File: src/rtl/cdb_pkg.sv
// Shared CDB definitions: default widths, source index constants, bus struct,
// and the round-robin pointer advance helper.
package cdb_pkg;

  localparam int CDB_N_SRC  = 6;
  localparam int CDB_DATA_W = 32;
  localparam int CDB_TAG_W  = 4;
  localparam int CDB_SRC_W  = $clog2(CDB_N_SRC);

  typedef enum logic [CDB_SRC_W-1:0] {
    SRC_ADD1  = 3'd0,
    SRC_ADD2  = 3'd1,
    SRC_ADD3  = 3'd2,
    SRC_MULT1 = 3'd3,
    SRC_MULT2 = 3'd4,
    SRC_LS    = 3'd5
  } cdb_src_e;

  typedef struct packed {
    logic                  valid;
    logic [CDB_DATA_W-1:0] data;
    logic [CDB_TAG_W-1:0]  tag;
    logic [CDB_SRC_W-1:0]  src;
  } cdb_bus_t;

  // Pointer moves just past the winner, wrapping at n (need not be a power of 2).
  function automatic int unsigned rr_next(input int unsigned winner, input int unsigned n);
    return (winner == n - 1) ? 0 : winner + 1;
  endfunction

endpackage

File: src/rtl/cdb_arbiter_if.sv
// Result-source handshake and CDB broadcast signals; master = execution units,
// slave = arbiter.
interface cdb_arbiter_if
  import cdb_pkg::*;
#(
  parameter int N_SRC  = CDB_N_SRC,
  parameter int DATA_W = CDB_DATA_W,
  parameter int TAG_W  = CDB_TAG_W
);
  localparam int SRC_W = $clog2(N_SRC);

  logic [N_SRC-1:0]        src_valid;
  logic [N_SRC*DATA_W-1:0] src_data;
  logic [N_SRC*TAG_W-1:0]  src_tag;
  logic [N_SRC-1:0]        src_ready;
  logic                    cdb_valid;
  logic [DATA_W-1:0]       cdb_data;
  logic [TAG_W-1:0]        cdb_tag;
  logic [SRC_W-1:0]        cdb_src;

  modport master (
    output src_valid, src_data, src_tag,
    input  src_ready, cdb_valid, cdb_data, cdb_tag, cdb_src
  );

  modport slave (
    input  src_valid, src_data, src_tag,
    output src_ready, cdb_valid, cdb_data, cdb_tag, cdb_src
  );

endinterface

File: src/rtl/cdb_arbiter_rr_pick.sv
// Combinational round-robin picker: first set req bit at or after ptr, wrapping
// modulo N. Shared with RS issue selection.
module rr_pick #(
  parameter  int unsigned N  = 6,
  localparam int unsigned IW = $clog2(N)
) (
  input  logic [N-1:0]  req,
  input  logic [IW-1:0] ptr,
  output logic [N-1:0]  gnt,
  output logic [IW-1:0] idx
);

  logic        found;
  int unsigned j;

  always_comb begin
    gnt   = '0;
    idx   = '0;
    found = 1'b0;
    j     = 0;
    for (int unsigned k = 0; k < N; k++) begin
      j = 32'(ptr) + k;
      if (j >= N) j = j - N;
      if (!found && req[j]) begin
        found  = 1'b1;
        gnt[j] = 1'b1;
        idx    = IW'(j);
      end
    end
  end

endmodule

File: src/rtl/cdb_arbiter.sv
// CDB transmit arbiter: one-entry hold register per source, round-robin grant,
// registered broadcast. `define CDB_LS_PRIO_EN gives source N_SRC-1 (LS) absolute priority.
module cdb_arbiter
  import cdb_pkg::*;
#(
  parameter int N_SRC  = CDB_N_SRC,
  parameter int DATA_W = CDB_DATA_W,
  parameter int TAG_W  = CDB_TAG_W
) (
  input  logic          clk,
  input  logic          rst,
  input  logic          flush,
  cdb_arbiter_if.slave  bus
);

  localparam int SRC_W = $clog2(N_SRC);
`ifdef CDB_LS_PRIO_EN
  localparam int unsigned LS = N_SRC - 1;
`endif

  logic [N_SRC-1:0]  hold_v;
  logic [DATA_W-1:0] hold_data [N_SRC];
  logic [TAG_W-1:0]  hold_tag  [N_SRC];
  logic [SRC_W-1:0]  rr_ptr;

  logic [N_SRC-1:0]  rr_gnt;
  logic [SRC_W-1:0]  rr_idx;
  logic [N_SRC-1:0]  grant;
  logic [SRC_W-1:0]  win_idx;
  logic              ptr_adv;
  logic [N_SRC-1:0]  ready;
  logic [N_SRC-1:0]  take;

  logic              cdb_valid_q;
  logic [DATA_W-1:0] cdb_data_q;
  logic [TAG_W-1:0]  cdb_tag_q;
  logic [SRC_W-1:0]  cdb_src_q;

  rr_pick #(.N(N_SRC)) u_pick (
    .req (hold_v),
    .ptr (rr_ptr),
    .gnt (rr_gnt),
    .idx (rr_idx)
  );

  always_comb begin
    grant   = rr_gnt;
    win_idx = rr_idx;
    ptr_adv = |rr_gnt;
`ifdef CDB_LS_PRIO_EN
    // LS overrides the round-robin choice and leaves the pointer where it was.
    if (hold_v[LS]) begin
      grant     = '0;
      grant[LS] = 1'b1;
      win_idx   = SRC_W'(LS);
      ptr_adv   = 1'b0;
    end
`endif
  end

  // A slot being granted this cycle can accept its next result at the same edge.
  assign ready         = {N_SRC{~rst & ~flush}} & (~hold_v | grant);
  assign take          = bus.src_valid & ready;
  assign bus.src_ready = ready;

  always_ff @(posedge clk) begin
    if (rst) begin
      hold_v      <= '0;
      rr_ptr      <= '0;
      cdb_valid_q <= 1'b0;
      cdb_data_q  <= '0;
      cdb_tag_q   <= '0;
      cdb_src_q   <= '0;
    end else if (flush) begin
      hold_v      <= '0;
      cdb_valid_q <= 1'b0;
    end else begin
      hold_v <= take | (hold_v & ~grant);
      if (|grant) begin
        cdb_valid_q <= 1'b1;
        cdb_data_q  <= hold_data[win_idx];
        cdb_tag_q   <= hold_tag[win_idx];
        cdb_src_q   <= win_idx;
        if (ptr_adv) rr_ptr <= SRC_W'(rr_next(32'(win_idx), N_SRC));
      end else begin
        cdb_valid_q <= 1'b0;
      end
    end
  end

  always_ff @(posedge clk) begin
    for (int unsigned i = 0; i < N_SRC; i++) begin
      if (take[i]) begin
        hold_data[i] <= bus.src_data[i*DATA_W +: DATA_W];
        hold_tag[i]  <= bus.src_tag[i*TAG_W +: TAG_W];
      end
    end
  end

  assign bus.cdb_valid = cdb_valid_q;
  assign bus.cdb_data  = cdb_data_q;
  assign bus.cdb_tag   = cdb_tag_q;
  assign bus.cdb_src   = cdb_src_q;

endmodule

File: src/flat_wrapper.sv
// flat-port wrapper written by rule: the top's interface ports become plain ports
module cdb_arbiter_flat import cdb_pkg::*;
#(
  parameter int N_SRC  = CDB_N_SRC,
  parameter int DATA_W = CDB_DATA_W,
  parameter int TAG_W  = CDB_TAG_W
)
  (clk, rst, flush, bus_src_valid, bus_src_data, bus_src_tag, bus_src_ready, bus_cdb_valid, bus_cdb_data, bus_cdb_tag, bus_cdb_src);
  cdb_arbiter_if #(.N_SRC(N_SRC), .DATA_W(DATA_W), .TAG_W(TAG_W)) bus_i ();
  input  logic clk;
  input  logic rst;
  input  logic flush;
  input wire logic [$bits(bus_i.src_valid)-1:0] bus_src_valid;
  input wire logic [$bits(bus_i.src_data)-1:0] bus_src_data;
  input wire logic [$bits(bus_i.src_tag)-1:0] bus_src_tag;
  output wire logic [$bits(bus_i.src_ready)-1:0] bus_src_ready;
  output wire logic [$bits(bus_i.cdb_valid)-1:0] bus_cdb_valid;
  output wire logic [$bits(bus_i.cdb_data)-1:0] bus_cdb_data;
  output wire logic [$bits(bus_i.cdb_tag)-1:0] bus_cdb_tag;
  output wire logic [$bits(bus_i.cdb_src)-1:0] bus_cdb_src;
  assign bus_i.src_valid = bus_src_valid;
  assign bus_i.src_data = bus_src_data;
  assign bus_i.src_tag = bus_src_tag;
  assign bus_src_ready = bus_i.src_ready;
  assign bus_cdb_valid = bus_i.cdb_valid;
  assign bus_cdb_data = bus_i.cdb_data;
  assign bus_cdb_tag = bus_i.cdb_tag;
  assign bus_cdb_src = bus_i.cdb_src;
  cdb_arbiter #(.N_SRC(N_SRC), .DATA_W(DATA_W), .TAG_W(TAG_W)) u_core (.clk(clk), .rst(rst), .flush(flush), .bus(bus_i));
endmodule
File: config.mk
export PLATFORM = ihp-sg13g2
export DESIGN_NAME = cdb_arbiter_flat
export DESIGN_NICKNAME = d
export VERILOG_FILES = /design/src/rtl/cdb_pkg.sv /design/src/rtl/cdb_arbiter_if.sv /design/src/rtl/cdb_arbiter_rr_pick.sv /design/src/rtl/cdb_arbiter.sv /design/src/flat_wrapper.sv
export SDC_FILE = /design/constraint.sdc
export NUM_CORES = 1
export LEC_CHECK = 0
export ABC_AREA = 1
export BUFFER_PORTS_ARGS = -buffer_cell sg13g2_buf_2
export CAP_MARGIN = 10
export CORE_ASPECT_RATIO = 1.1
export CORE_MARGIN = 20
export CORE_UTILIZATION = 50
export DETAILED_ROUTE_END_ITERATION = 6
export PLACE_DENSITY = 0.81
export SYNTH_ARGS = -nofsm -noshare
export SYNTH_HDL_FRONTEND = slang
export SYNTH_SLANG_ARGS = --single-unit
File: constraint.sdc
create_clock -name clk -period 5.39 [get_ports clk]
set_input_delay 0.539 -clock clk [delete_from_list [all_inputs] [get_ports clk]]
set_output_delay 0.539 -clock clk [all_outputs]
set_load 0.01 [all_outputs]
Yosys cells after proc, flatten, opt, wreduce, memory -nomap -nowiden --
Memories as Yosys holds them, arrays and structs flattened. A register that Yosys moved wholly into a read port is not among the register bits. Cells that the tools add are included.
Operators by class: $add $sub $neg 12, multiply operators 0, divide/modulo/power cells 0, order comparisons 18, equal/unequal tests 1, shift-type cells 0, mux-type cells 61, bitwise logic cells 15, reduce and logical (&&, ||, !) cells 19
Operators with widths (count):
- greater-or-equal comparator 32 x 1 -> 1 bit (second input constant) | 6
- less-than comparator 32 x 4 -> 1 bit (second input constant) | 6
- two-way mux 32 bit | 6
- bitwise OR 6 bit | 7
- two-way mux 6 bit | 6
- two-way mux 1 bit | 30
- subtractor 4 x 3 -> 5 bit (second input constant) | 5
- two-way mux 3 bit | 7
- greater-or-equal comparator 4 x 3 -> 1 bit (second input constant) | 5
- AND 6 bit | 3
- binary-select mux 1 bit (select 3 bit) | 6
- demux 1 bit (select 3 bit) | 6
- inverter 6 bit | 2
- logical AND 1 bit | 11
- adder 3 x 2 -> 4 bit (second input constant) | 2
- adder 3 x 3 -> 4 bit (second input constant) | 2
- OR reduction 6 bit | 1
- zero test 1 bit | 5
- adder 3 x 1 -> 4 bit (second input constant) | 1
- subtractor 3 x 3 -> 4 bit (second input constant) | 1
- adder 3 x 1 -> 3 bit (second input constant) | 1
- equality test 3 bit (second input constant) | 1
- greater-or-equal comparator 3 bit (second input constant) | 1
- inverter 1 bit | 2
- 3 further kinds | 3
Storage, ports and cells: bits in registers 13, latch bits 0, memory bits (writable) 216, memory bits (read-only) 0, bits of input ports 225, output and inout port bits 46, logic and storage cells 132, memories kept 2
Memories:
- u_core.hold_data | depth 6, bits a word 32, rd ports 1, clocked after memory_dff 1, write ports 6, line cdb_arbiter.sv:22 | logic [DATA_W-1:0] hold_data [N_SRC];
- u_core.hold_tag | depth 6, bits a word 4, rd ports 1, clocked after memory_dff 1, write ports 6, line cdb_arbiter.sv:23 | logic [TAG_W-1:0] hold_tag [N_SRC];

Longest topological paths before layout --
Gate-level depths: netlist of the first run.
depth after elaboration 25, depth in mapped cells 23, gate-level depth less buffers 20

Hierarchy --
A second synthesis of the first run with hierarchy kept.
Second synthesis, totals: cell total of the unflattened synthesis 1347, area, all modules 24243.2 um2
By module, submodules not included:
- cdb_arbiter | times used 1, cells each 1163, area an instance 22595.7 um2
- rr_pick | times used 1, cells each 184, area an instance 1647.5 um2

Worst setup path after synthesis of the first run --
Ideal clock, no wire load.
kind register to output, start point register u_core.rr_ptr[0], end point output bus_src_ready[2], data arrival time 1.730 ns, required time 4.851 ns, path slack 3.121 ns, stages on the path, launching flop included 19, path buffers 7, cell sequence dfrbpq_1 -> buf_8 -> buf_4 -> o21ai_1 -> nand3_1 -> nand3_1 -> nand3_1 -> buf_4 -> nor2_2 -> nor2_1 -> nand2_1 -> buf_4 -> nand2_2 -> inv_2 -> buf_8 -> o21ai_1 -> buf_4 -> buf_4 -> and2_1
Between the ends: word-level cells in the longest chain between the ends 22, elaborated cells between the ends (all ways) 93
RTL lines:
- start, declared | line cdb_arbiter.sv:24 | logic [SRC_W-1:0] rr_ptr;
- start signal, assigned | line cdb_arbiter.sv:84 | if (ptr_adv) rr_ptr <= SRC_W'(rr_next(32'(win_idx), N_SRC));
- parallel branches: the longest is 19 deep, another holds greater-or-equal comparator 32 x 1 -> 1 bit
- two-way mux 6 bit * | line cdb_arbiter_rr_pick.sv:24 | if (!found && req[j]) begin
- bitwise OR 6 bit * | line cdb_arbiter.sv:62 | assign ready = {N_SRC{~rst & ~flush}} & (~hold_v | grant);
- AND 6 bit * | line cdb_arbiter.sv:62
- end, declared | line flat_wrapper.sv:16 | output wire logic [$bits(bus_i.src_ready)-1:0] bus_src_ready;
Every way passes the cells marked *. The select of a mux whose other input is x is not followed.

Final worst setup path of the first run --
Ends and elaborated chain as after synthesis.

==> results of run 1 <==
logic make-up (layout without fill, tap and decap cells):
kind of cell / count (synthesis) / after routing / synth area share (%)
buffers and inverters: 318 / 681 / 9.05
DFF: 265 / 265 / 49.9
AOI/OAI and AO/OA: 241 / 241 / 8.43
and+or+nand+nor: 1022 / 1022 / 32.5
other: 1 / 265 / 0.0279
flip-flops by register name, summed over array words and instances, names as in the netlist:
register	cells
u_core.rr_ptr	3
u_core.hold_v	6
u_core.hold_data	192
u_core.hold_tag	24
u_core.bus.cdb_valid	1
u_core.bus.cdb_data	32
u_core.bus.cdb_tag	4
u_core.bus.cdb_src	3
cell usage after synthesis (all sizes together):
master / n / area [um^2]
nand2: 485 / 3550
nand3: 184 / 1670
nor2b: 43 / 394
nor2: 115 / 860
a21oi: 162 / 1470
inv: 169 / 929
nand2b: 71 / 644
nand4: 110 / 1200
nor3: 7 / 70.8
and2: 6 / 54.4
buf: 149 / 1420
tiehi: 1 / 7.26
a221oi: 1 / 14.5
nor4: 1 / 21.8
dfrbpq: 265 / 13000
o21ai: 78 / 708
worst min-delay path: cells and delay by family (launching register included):
family           cells  cell delay (ns)
AND/OR/NAND/NOR      2             0.08
flip-flops           1             0.17
per-stage QoR:
stage | cell area, um^2 | setup slack (ns)
CTS | 32400 | 2.08
detailed placement | 30300 | 2.23
floorplan | 27900 | 3.12
global route | 32400 | 1.76
finish | 32400 | 2.07
global placement | 30300 | 2.49
worst min-delay path by stage:
stage / startpoint / to / slack (ns)
2_1_floorplan: u_core.hold_data[2][10] / u_core.hold_data[2][10] / 0.26
3_3_place_gp: u_core.hold_tag[3][0] / u_core.hold_tag[3][0] / 0.28
3_5_place_dp: u_core.hold_data[2][20] / u_core.hold_data[2][20] / 0.28
4_1_cts: u_core.hold_data[2][20] / u_core.hold_data[2][20] / 0.29
5_1_grt: u_core.hold_data[3][14] / u_core.hold_data[3][14] / 0.30
6_report: u_core.hold_data[4][15] / u_core.hold_data[4][15] / 0.28
final cells by class:
class                           instances  area [um^2]
Clock buffer                           50         2070
Clock inverter                          1         5.44
Fill cell                            2725        18500
Inverter                              169          929
Multi-Input combinational cell       1263        10600
Sequential cell                       265        13000
Tie cell                              265         1920
Timing Repair Buffer                  461         3840
routing by layer:
layer	vias to the layer above	part of all wire, %	global-route usage (%)
Metal4	8	6.0	0.648
Metal2	6266	54	29.8
Metal3	524	40	16.4
Metal1	7180	-	-
Metal5	-	0.043	0
==> impl_metrics.csv, run 1 <==
group,metric,value,unit
run_status,status,"complete, no violations",
worst_setup_path,r2r_start,"u_core.rr_ptr[0]",
clock_network,cts_buffers,43,
clock_network,cts_tree,"built",
worst_setup_path,worstPathRequired,4.85,ns
hold_path,hold_path_depth,2,
yosys,syn_inst,1847,
drt,route.metal4.wl,3790,um
cells_and_area,drive_gt1_share,13.8,%
clock_network,cts_setup_buffers,0,
placed_design,hpwl,51900,um
drt,via_count,14000,
placed_design,portBuffers,270,
grt,grtUsageTotal,11.4,%
worst_setup_path,setup.worst_path.end_class,"output port",
worst_setup_path,critPathMostFrequentCell,"nand2_1",
clock_network,cts.path.max_buffers,3,
sta,fmax,301,MHz
sta,setup_viol,0,
cells_and_area,n_antenna_cell,0,
drt,totalWireLength,62900,um
die,fp.dieH,279,um
drt,drtPass1Iterations,4,
hold_path,holdCritPathClass,"flip-flop to flip-flop",
drt,wl_per_cell,25.4,um
die,start_util,51.1,%
grt,antenna_found_initial,0,
sta,rsz0062_at_grt,"no",
cells_and_area,areaGrowthSynthToFinish,24.6,%
worst_setup_path,crit_path_end,"bus_src_ready[2]",
sta,tightest_slew,0.433,ns
cells_and_area,final_cells,2474,
sta,hold_slack,0.283,ns
worst_setup_path,cp_cell_sequence,"buf_1 > o21ai_1 > nand2_1 > nand3_1 > inv_2 > nand3_1 > nor2b_2 > nand2_1 > nand2_1 > nand2_2 > inv_2 > o21ai_1 > buf_1 > and2_1 > buf_2",
sta,tns,0,ns
drt,via_per_inst,5.65,
worst_setup_path,critPathMaxFanout,8,
sta,slew_headroom,82.7,%
grt,grt_max_degree,9,
worst_setup_path,r2r_end,"u_core.hold_data[0][24]",
cells_and_area,final_core_util,63.7,%
worst_setup_path,path_buf_inv,5,
clock_network,postCtsResizedCells,0,
die,num_rows,62,
worst_setup_path,crit_start,"u_core.rr_ptr[0]",
sta,drv_slew,0,
yosys,ys_ff_latch,265,
grt,grt_pass1_vias,13900,
sta,period_minus_slack,3.32,ns
yosys,ys_warn_count,5,
worst_setup_path,critPathMaxStageDelay,0.26,ns
grt,grt_pass1_wl,94900,um
worst_setup_path,crit_cells,15,
worst_setup_path,reg2regPathDepth,18,
yosys,ys_seq_area_share,49.9,%
grt,grt_overflow_total,0,
yosys,syn_area,0.0260,mm^2
yosys,syn_area_per_cell,14.1,um^2
drt,drc,0,
worst_setup_path,crit_family,"simple AND/OR/NAND/NOR gates",
placed_design,gp_congestion,0.552,
worst_setup_path,cp.arrival,2.78,ns
drt,drtIter0Drc,933,
die,io_pins,271,
drt,drt-metal2-wl,33700,um
clock_network,insertion_delay,0.30,ns
worst_setup_path,start_kind,"flip-flop",
clock_network,cts.clk_slew.worst_paths,0.03,ns
clock_network,clock-sinks,265,
sta,drv_fanout,0,
die,num_tap_cells,0,
drt,route.metal3.wl,25400,um
sta,clock_skew,0.00547,ns
clock_network,cts_root_buf,"buf_8",
yosys,yosysUniqueCellTypes,24,
drt,antenna_left,0,
sta,finalCritPeriodShare,61.6,%
die,core_area,0.0508,mm^2
clock_network,cts_hold_buf,0,
die,die_area,0.0718,mm^2
job,cap_viol_max_count,0,
worst_setup_path,slowest_stage,"nand3_1",
cells_and_area,fin_nets,2693,
sta,hold_viol,0,
cells_and_area,layout_commonest_cell,"nand2_1",
clock_network,ctsHtreeMaxLevel,3,
die,die_w,257,um
worst_setup_path,r2r_slack,2.13,ns
placed_design,placed_cells,2423,
cells_and_area,mostFrequentLayoutCells,"478 x nand2_1, 270 x buf_2, 265 x dfrbpq_1, 265 x tiehi, 191 x buf_1",
worst_setup_path,path_class,"flip-flop to output port",
Power of run 1 is left out: the tool's default activity adds up to more than one toggle a clock period on the data nets, which glitch-free logic cannot reach.
==> run 2, diff against run 1 <==
Settings changed: PLACE_DENSITY 0.81 to 0.84.
Clock period 5.39 ns to 3 ns, I/O delays scaled along.
==> run 2 against run 1 <==
Cell count increased by 1.2%. Via count increased by 3.0%. Clock-buffer cell count unchanged. Register-to-register slack worse by 1.9 ns. Global-route usage grew 0.55 points. Sequential share of layout area is 0.36 points lower. Die area stayed put. Clock skew rose by 0.0032 ns. Hold slack lost 0.12 ns. Highest routed layer unchanged.
==> impl_metrics.csv, run 2 (synthesis results as in run 1) <==
group,metric,value,unit
cells_and_area,final_cells,2504,
sta,setup_ws,0.0749,ns
sta,drv_slew,0,
placed_design,placed_cells,2446,
worst_setup_path,critPathMaxFanout,8,
grt,grt_pass1_vias,13800,
cells_and_area,areaGrowthSynthToFinish,25.8,%
job,cap_viol_max_count,0,
grt,grt_overflow_total,0,
worst_setup_path,path_buf_inv,7,
clock_network,cts.path.max_buffers,3,
run_status,status,"complete, no violations",
placed_design,place_area,0.0305,mm^2
sta,period_minus_slack,2.93,ns
clock_network,cts.clk_slew.worst_paths,0.03,ns
worst_setup_path,worstPathRequired,2.70,ns
clock_network,cts_hold_buf,0,
die,die_area,0.0718,mm^2
cells_and_area,mostFrequentLayoutCells,"476 x nand2_1, 285 x buf_2, 265 x dfrbpq_1, 265 x tiehi, 200 x buf_1",
worst_setup_path,cp_cell_sequence,"buf_2 > nand2_2 > nor2_2 > inv_1 > nand3_1 > nand3_1 > nand3_1 > buf_1 > nor2_2 > nor2_1 > nand2_2 > nand2_2 > inv_2 > o21ai_1 > buf_1 > buf_4 > and2_1 > buf_2",
drt,drc,0,
drt,via_per_inst,5.75,
worst_setup_path,slowest_stage,"dfrbpq_1",
cells_and_area,n_fill_cell,2616,
sta,finalCritPeriodShare,97.5,%
die,io_pins,271,
die,fp.dieH,279,um
worst_setup_path,critPathMaxStageDelay,0.24,ns
cells_and_area,largest_reg_flops,192,
placed_design,portBuffers,270,
sta,clock_skew,0.00867,ns
die,die_w,257,um
clock_network,cts_tree,"built",
cells_and_area,layout_commonest_cell,"nand2_1",
die,num_tap_cells,0,
cells_and_area,drive_gt1_share,14.6,%
worst_setup_path,crit_family,"simple AND/OR/NAND/NOR gates",
worst_setup_path,start_kind,"flip-flop",
grt,grt_pass1_wl,97900,um
clock_network,ctsHtreeMaxLevel,3,
drt,drt-metal2-wl,35300,um
cells_and_area,fin_nets,2723,
sta,tightest_slew,0.433,ns
drt,wl_per_cell,26.6,um
cells_and_area,n_antenna_cell,0,
die,num_rows,62,
cells_and_area,fin_area,0.0327,mm^2
drt,via_count,14400,
drt,route.metal3.wl,25900,um
drt,totalWireLength,66600,um
drt,drtIter0Drc,1242,
sta,hold_slack,0.165,ns
sta,hold_viol,0,
drt,drtPass1Iterations,5,
worst_setup_path,path_class,"flip-flop to output port",
worst_setup_path,r2r_slack,0.19,ns
clock_network,clock-sinks,265,
clock_network,cts_root_buf,"buf_8",
clock_network,insertion_delay,0.31,ns
worst_setup_path,cp.arrival,2.63,ns
grt,antenna_found_initial,0,
drt,antenna_left,0,
grt,grtUsageTotal,11.9,%
sta,fmax,342,MHz
cells_and_area,top_register,"u_core.hold_data",
worst_setup_path,setup.worst_path.end_class,"output port",
sta,slew_headroom,82.7,%
drt,route.metal4.wl,5390,um
die,start_util,51.1,%
clock_network,cts_buffers,43,
sta,drv_fanout,0,
placed_design,hpwl,54700,um
die,core_area,0.0508,mm^2
placed_design,gp_congestion,0.607,
grt,grt_max_degree,9,
sta,rsz0062_at_grt,"yes",
hold_path,holdCritPathClass,"input port to flip-flop",
placed_design,post-place-ws,0.225,ns
sta,setup_viol,0,
[run 2: cell types whose count changed in the layout (fill, tap and decap cells not counted), sizes merged]
cell / previous run / this run
buf: 511 / 541
[run 2: tightest hold or removal path, delay by kind of cell]
kind                   cells  cell delay (ns)
AO/OA/AOI/OAI              1             0.05
buffers and inverters      2             0.09
[run 2: final cells by class]
class                      count  area (um^2)  share of cell area (%)
tie                          265         1920                    5.88
clock inverter                 1         5.44                  0.0166
timing repair buffer         491         4120                    12.6
sequential                   265        13000                    39.7
clock buffer                  50         2070                    6.34
multi-input combinational   1263        10700                    32.6
inverter                     169          929                    2.84
[run 2: through the flow]
stage | TNS (ns) | util [%]
floorplan | 0 | -
global placement | 0 | 60.1
detailed placement | 0 | 60.1
CTS | 0 | 64.2
global route | -0.196 | 64.3
finish | 0 | 64.3
[run 2: worst paths after layout]
check / startpoint / to / cells past startpoint
max: u_core.rr_ptr[0] / bus_src_ready[2] / 18
min: bus_src_data[171] / u_core.hold_data[5][11] / 3
max reg2reg: u_core.rr_ptr[0] / u_core.bus.cdb_data[24] / 19
min reg2reg: u_core.hold_data[2][24] / u_core.hold_data[2][24] / 2
[run 2: metal layers]
layer,track usage [%],up-vias,part of all wire (%)
Metal4,1.27,6,8.1
Metal2,31.9,6469,53
Metal5,0,-,0.026
Metal1,-,7237,-
Metal3,16.2,688,39
[run 2: repair_timing]
action / CTS / global route
setup buffers: 0 / 7
endpoints found under the setup margin: 0 / 79
resized for setup: 0 / 5
Power of run 2 is left out for the same reason.
==> run 3, diff against run 2 <==
Settings changed: CORE_MARGIN 20 to 18.
==> run 3 against run 2 <==
Clock skew shrank 0.00058 ns. Core utilization fell by 1.1 points. Flip-flop and latch count unchanged. Non-clock buffer count fell by 5. Via count up 0.20%. Critical path type unchanged. Highest routed layer unchanged.
==> impl_metrics.csv, run 3 (synthesis results as in run 1) <==
group,metric,value,unit
run_status,status,"complete, no violations",
sta,hold_viol,0,
cells_and_area,multi_input_area,0.0107,mm^2
cells_and_area,layout_commonest_cell,"nand2_1",
worst_setup_path,start_kind,"flip-flop",
sta,rsz0062_at_grt,"no",
sta,tightest_slew,0.483,ns
die,start_util,50.3,%
clock_network,insertion_delay,0.31,ns
placed_design,gp_congestion,0.553,
cells_and_area,areaGrowthSynthToFinish,25.7,%
die,num_rows,63,
sta,finalCritPeriodShare,92.6,%
worst_setup_path,setup.worst_path.end_class,"output port",
drt,totalWireLength,65700,um
job,cap_viol_max_count,0,
clock_network,clock-sinks,265,
cells_and_area,mostFrequentLayoutCells,"477 x nand2_1, 282 x buf_2, 265 x dfrbpq_1, 265 x tiehi, 198 x buf_1",
drt,drt-metal2-wl,34300,um
drt,drc,0,
worst_setup_path,path_class,"flip-flop to output port",
cells_and_area,n_fill_cell,2678,
die,core_area,0.0517,mm^2
placed_design,portBuffers,270,
worst_setup_path,cp.arrival,2.48,ns
sta,hold_slack,0.167,ns
cells_and_area,fin_area,0.0327,mm^2
clock_network,ctsHtreeMaxLevel,3,
die,die_w,253,um
placed_design,hpwl,54100,um
die,fp.dieH,275,um
clock_network,cts_buffers,43,
drt,drtPass1Iterations,6,
drt,route.metal3.wl,25500,um
grt,grtUsageTotal,12.2,%
sta,tns,0,ns
sta,drv_fanout,0,
cells_and_area,final_core_util,63.2,%
drt,via_per_inst,5.77,
worst_setup_path,worstPathRequired,2.70,ns
cells_and_area,largest_reg_flops,192,
clock_network,cts.path.max_buffers,3,
clock_network,cts_root_buf,"buf_8",
sta,drv_slew,0,
grt,grt_pass1_vias,14000,
sta,clock_skew,0.00809,ns
sta,period_minus_slack,2.78,ns
sta,setup_viol,0,
drt,drtIter0Drc,1264,
clock_network,cts.clk_slew.worst_paths,0.03,ns
die,die_area,0.0697,mm^2
clock_network,cts_tree,"built",
grt,antenna_found_initial,0,
grt,grt_max_degree,9,
cells_and_area,seq_area,0.0130,mm^2
drt,antenna_left,0,
grt,grt_overflow_total,0,
grt,grt_pass1_wl,99000,um
sta,slew_headroom,80.7,%
drt,via_count,14400,
cells_and_area,fin_nets,2718,
die,io_pins,271,
hold_path,holdCritPathClass,"input port to flip-flop",
placed_design,place_area,0.0305,mm^2
drt,wl_per_cell,26.3,um
die,num_tap_cells,0,
sta,fmax,360,MHz
cells_and_area,top_register,"u_core.hold_data",
drt,route.metal4.wl,5920,um
cells_and_area,n_antenna_cell,0,
cells_and_area,drive_gt1_share,14.5,%
worst_setup_path,critPathMaxFanout,8,
run 3: cell type report:
| class | instances | area share (%) |
|---|---|---|
| sequential | 265 | 39.7 |
| multi-input combinational | 1263 | 32.6 |
| tie | 265 | 5.89 |
| clock inverter | 1 | 0.0167 |
| timing repair buffer | 486 | 12.5 |
| inverter | 169 | 2.85 |
| clock buffer | 50 | 6.34 |
run 3: repair_timing:
item / CTS / global route
setup buffers: 0 / 6
setup endpoints to repair: 0 / 72
gates resized for setup: 0 / 5
hold buffers: 0 / 0
run 3: final timing paths:
check,from,depth (start not counted),slack [ns],end
max,u_core.rr_ptr[0],16,0.22,bus_src_ready[3]
min,bus_src_data[9],3,0.17,u_core.hold_data[0][9]
max reg2reg,u_core.rr_ptr[0],19,0.27,u_core.bus.cdb_data[23]
min reg2reg,u_core.hold_data[3][24],2,0.28,u_core.hold_data[3][24]
run 3: worst max-delay path: stages, from the launching register on:
cell,delay (ns)
dfrbpq_1,0.19
buf_1,0.17
nand2_2,0.10
nor2_2,0.11
nor2_2,0.06
inv_1,0.08
nand2_1,0.08
nand3_1,0.11
nand3_1,0.21
nor2b_2,0.15
buf_2,0.16
nand3_1,0.09
nand3_1,0.10
nand2b_2,0.18
buf_1,0.17
and2_1,0.11
buf_2,0.09
run 3: metrics by stage:
stage | instances | setup slack (ns)
4_1_cts | 2493 | 0.107
3_5_place_dp | 2442 | 0.223
3_3_place_gp | 2442 | 0.274
2_1_floorplan | 2111 | 0.970
6_report | 2499 | 0.223
5_1_grt | 2499 | 0.000679
run 3: metal layers:
layer	vias up	part of all wire (%)	global-route usage [%]
Metal5	-	0.087	0
Metal4	8	9.0	1.19
Metal3	803	39	16.7
Metal2	6377	52	32.7
Metal1	7241	-	-
Power of run 3 is left out for the same reason.
